File: config.mk
export PLATFORM = asap7
export DESIGN_NAME = best_move_scan_ctrl
export DESIGN_NICKNAME = d
export VERILOG_FILES = /design/src/rtl/best_move_scan_ctrl.sv
export SDC_FILE = /design/constraint.sdc
export NUM_CORES = 1
export LEC_CHECK = 0
export ABC_AREA = 1
export BUFFER_PORTS_ARGS = -buffer_cell BUFx2_ASAP7_75t_R
export CAP_MARGIN = 20
export CELL_PAD_IN_SITES_DETAIL_PLACEMENT = 1
export CELL_PAD_IN_SITES_GLOBAL_PLACEMENT = 1
export CORE_AREA = 1 1 13.4 13.6
export CORNER = BC
export DETAILED_ROUTE_END_ITERATION = 8
export DIE_AREA = 0 0 14.4 14.6
export PLACE_DENSITY = 0.46
export SETUP_SLACK_MARGIN = 5.0
export SYNTH_ARGS = -nofsm -noshare
export SYNTH_HDL_FRONTEND = slang
export SYNTH_SLANG_ARGS = --single-unit
File: constraint.sdc
# times in ps, capacitances in fF
create_clock -name i_clk -period 240 [get_ports i_clk]
set_input_delay 12 -clock i_clk [delete_from_list [all_inputs] [get_ports i_clk]]
set_output_delay 12 -clock i_clk [all_outputs]
set_load 0.5 [all_outputs]
File: src/rtl/best_move_scan_ctrl.sv
// best_move_scan_ctrl
// Sequential best-square finder. It reads one score per cycle from a shared score store
// (fixed 1-cycle read latency) over squares 0..N_SQ-1 and keeps a running maximum and its
// position. The result matches a combinational max tree in which the higher index wins ties.
//
// Optional build macro: MOVE_SCAN_EARLY_EXIT_EN
//   When defined, capturing an all-ones valid score ends the scan at once. The outstanding read
//   is discarded, so the lowest index among maximal squares is reported.
//   When undefined, every scan covers all N_SQ squares.
//
// Handshake: o_rd_en/o_rd_addr issue a read in cycle c. i_score_data/i_score_valid answer it in
// cycle c+1. i_score_valid=0 marks an illegal square, which is skipped. o_done pulses for one
// cycle when o_found/o_best_score/o_best_pos take their new value. These outputs hold that value
// until the next o_done or reset.
module best_move_scan_ctrl #(
  parameter int N_SQ    = 64,
  parameter int SCORE_W = 6,
  parameter int POS_W   = 6
) (
  input  logic               i_clk,
  input  logic               i_rst_n,
  input  logic               i_start,
  input  logic               i_abort,
  output logic               o_rd_en,
  output logic [POS_W-1:0]   o_rd_addr,
  input  logic [SCORE_W-1:0] i_score_data,
  input  logic               i_score_valid,
  output logic               o_busy,
  output logic               o_done,
  output logic               o_found,
  output logic [SCORE_W-1:0] o_best_score,
  output logic [POS_W-1:0]   o_best_pos,
  output logic [1:0]         o_state
);

  typedef enum logic [1:0] {
    S_IDLE  = 2'd0,
    S_SCAN  = 2'd1,
    S_DRAIN = 2'd2,
    S_DONE  = 2'd3
  } state_t;

  localparam logic [POS_W-1:0] LAST_ADDR = POS_W'(N_SQ - 1);

  state_t             r_state;
  logic               r_rd_en;
  logic [POS_W-1:0]   r_rd_addr;
  logic               r_cap_en;    // a read was issued last cycle, so data is arriving now
  logic [POS_W-1:0]   r_cap_addr;  // square whose data is arriving now
  logic               r_busy;
  logic               r_done;
  logic               r_found;
  logic [SCORE_W-1:0] r_best_score;
  logic [POS_W-1:0]   r_best_pos;
  logic               r_wfound;
  logic [SCORE_W-1:0] r_wmax;
  logic [POS_W-1:0]   r_wpos;

  logic               w_cap;
  logic               w_take;
  logic               w_nfound;
  logic [SCORE_W-1:0] w_nmax;
  logic [POS_W-1:0]   w_npos;
`ifdef MOVE_SCAN_EARLY_EXIT_EN
  logic               w_hit;
`endif

  // Capture arriving score data only while a scan owns the read port. Ties go to the later square.
  always_comb begin
    w_cap    = 1'b0;
    w_take   = 1'b0;
    w_nfound = r_wfound;
    w_nmax   = r_wmax;
    w_npos   = r_wpos;
    if ((r_state == S_SCAN || r_state == S_DRAIN) && r_cap_en && i_score_valid) begin
      w_cap = 1'b1;
    end
    if (w_cap && (!r_wfound || i_score_data >= r_wmax)) begin
      w_take = 1'b1;
    end
    if (w_cap) begin
      w_nfound = 1'b1;
    end
    if (w_take) begin
      w_nmax = i_score_data;
      w_npos = r_cap_addr;
    end
  end

`ifdef MOVE_SCAN_EARLY_EXIT_EN
  // An all-ones score cannot be beaten, so the scan may stop on it.
  assign w_hit = w_take && (i_score_data == {SCORE_W{1'b1}});
`endif

  // Scan sequencer with registered read, status and result outputs.
  always_ff @(posedge i_clk) begin
    if (!i_rst_n) begin
      r_state      <= S_IDLE;
      r_rd_en      <= 1'b0;
      r_rd_addr    <= '0;
      r_cap_en     <= 1'b0;
      r_cap_addr   <= '0;
      r_busy       <= 1'b0;
      r_done       <= 1'b0;
      r_found      <= 1'b0;
      r_best_score <= '0;
      r_best_pos   <= '0;
      r_wfound     <= 1'b0;
      r_wmax       <= '0;
      r_wpos       <= '0;
    end else begin
      r_cap_en   <= r_rd_en;
      r_cap_addr <= r_rd_addr;
      r_done     <= 1'b0;
      case (r_state)
        S_IDLE: begin
          r_rd_en   <= 1'b0;
          r_rd_addr <= '0;
          r_busy    <= 1'b0;
          if (i_start) begin
            r_state   <= S_SCAN;
            r_rd_en   <= 1'b1;
            r_busy    <= 1'b1;
            r_wfound  <= 1'b0;
            r_wmax    <= '0;
            r_wpos    <= '0;
          end
        end
        S_SCAN: begin
          if (i_abort) begin
            r_state   <= S_IDLE;
            r_rd_en   <= 1'b0;
            r_rd_addr <= '0;
            r_busy    <= 1'b0;
          end else begin
            r_wfound <= w_nfound;
            r_wmax   <= w_nmax;
            r_wpos   <= w_npos;
`ifdef MOVE_SCAN_EARLY_EXIT_EN
            if (w_hit) begin
              r_state      <= S_DONE;
              r_rd_en      <= 1'b0;
              r_rd_addr    <= '0;
              r_busy       <= 1'b0;
              r_done       <= 1'b1;
              r_found      <= 1'b1;
              r_best_score <= w_nmax;
              r_best_pos   <= w_npos;
            end else begin
              if (r_rd_addr == LAST_ADDR) begin
                r_state   <= S_DRAIN;
                r_rd_en   <= 1'b0;
                r_rd_addr <= '0;
              end else begin
                r_rd_addr <= r_rd_addr + POS_W'(1);
              end
            end
`else
            if (r_rd_addr == LAST_ADDR) begin
              r_state   <= S_DRAIN;
              r_rd_en   <= 1'b0;
              r_rd_addr <= '0;
            end else begin
              r_rd_addr <= r_rd_addr + POS_W'(1);
            end
`endif
          end
        end
        S_DRAIN: begin
          r_rd_en   <= 1'b0;
          r_rd_addr <= '0;
          r_busy    <= 1'b0;
          if (i_abort) begin
            r_state <= S_IDLE;
          end else begin
            r_state      <= S_DONE;
            r_done       <= 1'b1;
            r_wfound     <= w_nfound;
            r_wmax       <= w_nmax;
            r_wpos       <= w_npos;
            r_found      <= w_nfound;
            r_best_score <= w_nfound ? w_nmax : '0;
            r_best_pos   <= w_nfound ? w_npos : '0;
          end
        end
        S_DONE: begin
          r_state   <= S_IDLE;
          r_rd_en   <= 1'b0;
          r_rd_addr <= '0;
          r_busy    <= 1'b0;
        end
        default: begin
          r_state   <= S_IDLE;
          r_rd_en   <= 1'b0;
          r_rd_addr <= '0;
          r_busy    <= 1'b0;
        end
      endcase
    end
  end

  assign o_rd_en      = r_rd_en;
  assign o_rd_addr    = r_rd_addr;
  assign o_busy       = r_busy;
  assign o_done       = r_done;
  assign o_found      = r_found;
  assign o_best_score = r_best_score;
  assign o_best_pos   = r_best_pos;
  assign o_state      = r_state;

endmodule

==> results of run 1 <==
==> what timing repair did <==
action | in CTS | in global routing
endpoints found under the setup margin | 0 | 0
hold endpoints to repair | 8 | 0
hold buffers | 4 | 0
==> sequential cells by signal, summed over array words and instances (netlist names) <==
name	flops
r_cap_addr	6
r_cap_en	1
o_busy	1
o_done	1
r_wmax	6
o_rd_addr	6
o_best_pos	6
o_rd_en	1
o_found	1
o_best_score	6
o_state	2
r_wpos	6
r_wfound	1
==> worst max-delay path, delay by kind of cell, from the launching register on <==
family	cells	cell delay, ps
AOI/OAI and AO/OA	4	41
buffers and inverters	1	22
DFF	1	63
and+or+nand+nor	4	58
==> kinds of logic (layout without fill, tap and decap cells) <==
logic type             Yosys count  count (layout)  share of synthesized area
AOI/OAI and AO/OA               78              78                      0.241
buffers and inverters           69             108                      0.114
and+or+nand+nor                 97              97                      0.301
DFF                             44              44                      0.344
==> path summary, 6_finish.rpt <==
kind,from,to,slack [ps],depth (start not counted)
hold reg to reg,o_rd_addr[4],r_cap_addr[4],42,1
setup reg to reg,r_wmax[3],o_best_pos[5],35,9
hold / removal,i_rst_n,o_state[0],0.6,4
setup / recovery,r_wmax[3],o_best_pos[5],35,9
==> placed cells by master, fill, tap and decap left out <==
cell / n
NAND2x2: 1
NAND2x1: 44
OA21x2: 4
AOI21x1: 40
INVx5: 1
INVx3: 1
NAND3x1: 1
DFFHQNx1: 44
AND2x2: 5
BUFx4f: 1
NOR3x1: 2
BUFx2: 38
AND2x4: 2
AOI22x1: 1
NOR2x1: 23
AND3x1: 6
BUFx6f: 2
OAI22x1: 1
INVx1: 53
INVx4: 2
AO21x1: 4
NOR2x2: 2
NOR3x2: 10
NAND3x2: 1
BUFx4: 5
BUFx3: 5
OAI21x1: 28
==> cell type report <==
cell class | count | area share
tap | 92 | 0.0631
inverter | 55 | 0.0586
clock buffer | 6 | 0.0147
sequential | 44 | 0.302
multi-input combinational | 175 | 0.475
clock inverter | 2 | 0.00411
timing repair buffer | 45 | 0.0823
==> through the flow <==
stage	hold slack (ps)	worst slack (ps)	util	power [mW]	cells
detailed placement	33.7	35.1	0.270	0.365	407
CTS	0.527	35.3	0.277	0.529	419
global placement	33.9	33.1	0.270	0.365	407
global route	1.69	26.2	0.277	0.540	419
floorplan	12.0	51.8	-	0.351	288
finish	0.624	35.2	0.277	0.523	419
==> power groups by stage <==
stage / logic (mW) / clock network [mW] / registers (mW)
after global routing: 0.0747 / 0.182 / 0.283
after detailed placement: 0.0703 / 0 / 0.294
after global placement: 0.0706 / 0 / 0.294
after CTS: 0.0718 / 0.175 / 0.283
after floorplan: 0.0569 / 0 / 0.294
final: 0.0702 / 0.170 / 0.283
==> routing by layer <==
layer	part of all wire	vias to the layer above
M1	-	960
M2	0.46	1213
M3	0.46	60
M4	0.049	19
M5	0.026	0
M6	0	0
M7	0	-
==> impl_results.md, run 1 <==
* Global-route wire length before repair at 1.19 mm
* CP arrival at 238 ps
* GRT overflow at 0
* Required time of the critical path at ~270 ps
* Port buffer count at 34
* Synth Instances at 288
* RSZ-0062 raised after global routing: no
* Grt M3 use at 0.0857
* Routed wl M4 at roughly 36 um
* Yosys top cell by area: DFFHQNx1
* Fmax at roughly 4900 MHz
* Clock power share at 0.325
* Register bit count reported by yosys at 44
* Drt total wl at ~730 um
* M3 WL at between 300 and 400 um
* Maximum vdd drop at around 2.7 mV
* Number of H-tree levels at 2
* Area occupied by multi-input gates at approximately 20 um2
* # nets final at 337
* Initial Util at 0.243
* Die boundary width at 14.4 um
* Setup crit end kind: flip-flop
* GP Congestion at between 0.5 and 0.6
* Via Count at ~2300
* Placed Area at a little over 40 um2
* Number of global-route vias before repair at between 2000 and 2500
* Logic gate share of total power at 0.134
* CP Max Fanout at 12
* Synth top area cells: DFFHQNx1 (34%), AOI21x1 (13%), NAND2x1 (10%), OAI21x1 (8.8%), NOR3x2 (7.8%)
* Int Pwr at 0.368 mW
* YS warnings at 1
* Grt M2 use at 0.105
* CTS tree: built
* Drt wl/cell at 1.75 um
* Synth async-reset ratio at 0
* Setup violators final at 0
* Relative slew slack at 0.688
* Hold Crit Class: input pin to flip-flop
* Worst-margin pin slew at about 100 ps
* I/O pins at 35
* Synth Area per Inst at around 0.13 um2
* Clock-pin slew on the worst setup and hold paths at approximately 21 ps
* Synthesized Nets at 299
* Design area at between 40 and 50 um2
* Crit path launch type: flip-flop
* Layout Area Growth over Synthesis at 14.0%
* Skew-Pair Late Insertion Delay at 44 ps
* Post-CTS setup buffer count at 0
* Primary FF master, synth: DFFHQNx1
* Clk sinks at 44
* Sequential fraction of the synthesis area at 0.344
* Synth top area share at 0.344
* Final Cycle Share at 0.853
* Routing usage on M4 at 0.0170
* Clock skew at 3.09 ps
* Combined global-route utilization of all metal layers at 0.0452
* CTS root buf: BUFx4
* Vias per cell at between 5 and 6
* Num CTS Buffers at 5
* Setup CP Type: flip-flop to flip-flop
* Final hold violation count at 0
* Commonest cells in the netlist: INVx1 (53), DFFHQNx1 (44), NAND2x1 (44), AOI21x1 (40), OAI21x1 (28)
* WL M2 at 341 um
* Unique masters post-synth at 25
* Max_cap viols at 0
* TNS Setup at 0 ps
* Post_cts resized at 0
* Die height at ~15 um
* Switching Fraction at 0.297
* Max incr delay on CP at 63 ps
* CP cell instances: NOR2x2 -> NOR2x1 -> NAND2x1 -> OAI21x1 -> AOI21x1 -> BUFx6f -> NOR3x1 -> OAI21x1 -> AOI21x1
* Core box area at between 150 and 200 um2
* Top-count cell post-synth: INVx1
* CP max stage cell: DFFHQNx1
* Status: finished clean
* Largest net degree at the start of global routing at 31
* Fill count at ~840
* Fin crit period at just over 200 ps
* FF+latch area at between 10 and 15 um2
* Sw Pwr at between 0.15 and 0.2 mW
* Rows at 46
* ANT cells at 0
* Clock buffer depth at 2
* Router iterations before antenna repair at 4
* Pwr per Cell Area at 12300 nW/um2
* Die footprint at between 200 and 250 um2
* ANT nets after route at 0
* Cell Area, Synth at ~37 um2
* Starting DRT DRC Count at 2
* Final Max Tran Viols at 0
* Sequential power share at 0.541
* DP HPWL at 539 um
* Remaining DRCs at 0
* Gr busiest metal: M2
* Pleak at ~24 nW
* Layout cell share with drive strength beyond 1 at 0.245
No activity file was read; power rests on OpenSTA's default activity.
==> inputs of run 2 (changes only) <==
==> constraint.sdc (replaced) <==
# times in ps, capacitances in fF
create_clock -name i_clk -period 255 [get_ports i_clk]
set_input_delay 12.75 -clock i_clk [delete_from_list [all_inputs] [get_ports i_clk]]
set_output_delay 12.75 -clock i_clk [all_outputs]
set_load 0.5 [all_outputs]
==> impl_results.md, run 2 (synthesis results as in run 1) <==
* Sequential power share at 0.493 (was 0.541)
* Clock skew at 2.98 ps (was 3.09 ps)
* Hold Crit Class: input pin to flip-flop (unchanged)
* GRT overflow at 0 (unchanged)
* Setup crit end kind: flip-flop (unchanged)
* # nets final at 337 (unchanged)
* Clock power share at 0.385 (was 0.325)
* Top Family by Delay on Critical Path: flip-flops (unchanged)
* Logic gate share of total power at 0.122 (was 0.134)
* Crit path launch type: flip-flop (unchanged)
* Vias per cell at 5.41 (was 5.37)
* Skew-Pair Late Insertion Delay at 45 ps (was 44 ps)
* Combined global-route utilization of all metal layers at 0.0457 (was 0.0452)
* Max incr delay on CP at 62 ps (was 63 ps)
* Layout Area Growth over Synthesis at 14.9% (was 14.0%)
* CTS tree: built (unchanged)
* Num CTS Buffers at 5 (unchanged)
* Final hold violation count at 0 (unchanged)
* Clock buffer depth at 2 (unchanged)
* Reg2reg end: o_best_pos[5] (unchanged)
* Final Max Tran Viols at 0 (unchanged)
* FF+latch area at 12.8 um2 (unchanged)
* Number of global-route vias before repair at 2417 (was 2329)
* I/O pins at 35 (unchanged)
* Commonest non-fill, non-tap cell in the layout: INVx1 (unchanged)
* Post_cts resized at 0 (unchanged)
* M3 WL at 334 um (was 337 um)
* Worst Hold Depth at 5 (was 4)
* Sw Pwr at 0.151 mW (was 0.155 mW)
* CP cell instances: NOR2x2 -> NOR2x1 -> NAND2x1 -> OAI21x1 -> AOI21x1 -> BUFx6f -> NOR3x1 -> OAI21x1 -> AOI21x1 (unchanged)
* Fmax at 4850 MHz (was 4880 MHz)
* Maximum vdd drop at 4.21 mV (was 2.72 mV)
* DP HPWL at 534 um (was 539 um)
* Worst hold endpoint: o_state[0] (unchanged)
* Drt wl/cell at 1.74 um (was 1.75 um)
* Status: finished clean (unchanged)
* Worst R2R Path Depth at 9 (unchanged)
* Reg2reg setup slack at 49 ps (was 35 ps)
* Port buffer count at 34 (unchanged)
* Initial Util at 0.243 (unchanged)
* Largest net degree at the start of global routing at 26 (was 31)
* Routed wl M4 at 40 um (was 36 um)
* Worst-margin pin slew at 108 ps (was 99.7 ps)
* Required time of the critical path at 288 ps (was 273 ps)
* Die boundary width at 14.4 um (unchanged)
* Drt total wl at 730 um (was 734 um)
* Pleak at 23.9 nW (was 23.6 nW)
* Remaining DRCs at 0 (unchanged)
* Layout Cells excl Fill at 419 (unchanged)
* Setup CP Type: flip-flop to flip-flop (unchanged)
* Post-layout util at 0.279 (was 0.277)
* Number of H-tree levels at 2 (unchanged)
* Area occupied by multi-input gates at 20.2 um2 (unchanged)
* CP max stage cell: DFFHQNx1 (unchanged)
* Final worst setup slack at 48.8 ps (was 35.2 ps)
* Clock-pin slew on the worst setup and hold paths at 22 ps (was 21 ps)
* Placed cells at 406 (was 407)
* Relative slew slack at 0.661 (was 0.688)
* Overall Power at 0.540 mW (was 0.523 mW)
* Rows at 46 (unchanged)
* WL M2 at 335 um (was 341 um)
* Die footprint at 210 um2 (unchanged)
* Switching Fraction at 0.279 (was 0.297)
* Setup WS pre-CTS at 48.4 ps (was 35.1 ps)
* Router iterations before antenna repair at 3 (was 4)
* Starting DRT DRC Count at 18 (was 2)
* CP arrival at 239 ps (was 238 ps)
* Max_cap viols at 0 (unchanged)
* GP Congestion at 0.507 (was 0.510)
* Layout cell share with drive strength beyond 1 at 0.245 (unchanged)
* Final Cycle Share at 0.809 (was 0.853)
* ANT nets after route at 0 (unchanged)
* Worst Hold Launch: i_start (was i_rst_n)
* RSZ-0062 raised after global routing: no (unchanged)
* CTS root buf: BUFx4 (unchanged)
* Most frequent cells in the layout: INVx1 (53), NAND2x1 (44), DFFHQNx1 (44), AOI21x1 (40), BUFx2 (39) (was INVx1 (53), NAND2x1 (44), DFFHQNx1 (44), AOI21x1 (40), BUFx2 (38))
* Global-route wire length before repair at 1.18 mm (was 1.19 mm)
* R2r startpoint: r_wmax[3] (unchanged)
* Core box area at 154 um2 (unchanged)
* TNS Setup at 0 ps (unchanged)
* Fill count at 833 (was 837)
* Pwr per Cell Area at 12600 nW/um2 (was 12300 nW/um2)
* Critical path buffers and inverters at 1 (unchanged)
* Fin crit period at 206 ps (was 205 ps)
* Via Count at 2267 (was 2252)
* CP Max Fanout at 12 (unchanged)
* ANT cells at 0 (unchanged)
* Setup violators final at 0 (unchanged)
* Die height at 14.6 um (unchanged)
* Int Pwr at 0.389 mW (was 0.368 mW)
* Clk sinks at 44 (unchanged)
## run 2: worst max-delay path by stage
stage | startpoint | endpoint | slack, ps | depth (start not counted)
after floorplan | r_wmax[5] | r_wmax[0] | 67 | 10
after global placement | r_wmax[3] | o_best_pos[5] | 49 | 8
after detailed placement | r_wmax[3] | o_best_pos[5] | 48 | 8
after CTS | r_wmax[3] | o_best_pos[5] | 49 | 9
after global routing | r_wmax[3] | o_best_pos[5] | 39 | 9
final | r_wmax[3] | o_best_pos[5] | 49 | 9
## run 2: worst min-delay path: stages
cell and delay [ps]:
BUFx2 10, BUFx2 13, OA21x2 17, OAI21x1 5, AOI21x1 6
## run 2: stage by stage
step                      instance area (um2)  hold slack [ps]
final                                    42.9             6.37
after global routing                     42.9             6.12
after CTS                                42.9             4.70
after detailed placement                 41.3             34.2
after global placement                   41.3             34.4
after floorplan                          37.3             12.8
## run 2: timing repair
action | CTS | global route
hold buffers | 5 | 0
setup buffers | 0 | 0
hold endpoints to repair | 7 | 0
## run 2: per-layer routing
metal	share of wire	GRT usage
M6	0	0
M4	0.055	0.0187
M3	0.46	0.0878
M5	0.026	0.0154
M7	0	0
M2	0.46	0.101
## run 2: area by class of cell
class	count	area share
Multi-Input combinational cell	175	0.472
Sequential cell	44	0.299
Timing Repair Buffer	45	0.0813
Tap cell	92	0.0626
Inverter	55	0.0582
Clock buffer	6	0.0221
Clock inverter	2	0.00442
## run 2: power by group through the flow
stage	Clock [mW]	Sequential (mW)	Combinational (mW)
after floorplan	0	0.277	0.0536
after global placement	0	0.277	0.0662
after detailed placement	0	0.277	0.0659
after CTS	0.214	0.266	0.0677
after global routing	0.221	0.267	0.0705
final	0.208	0.266	0.0661
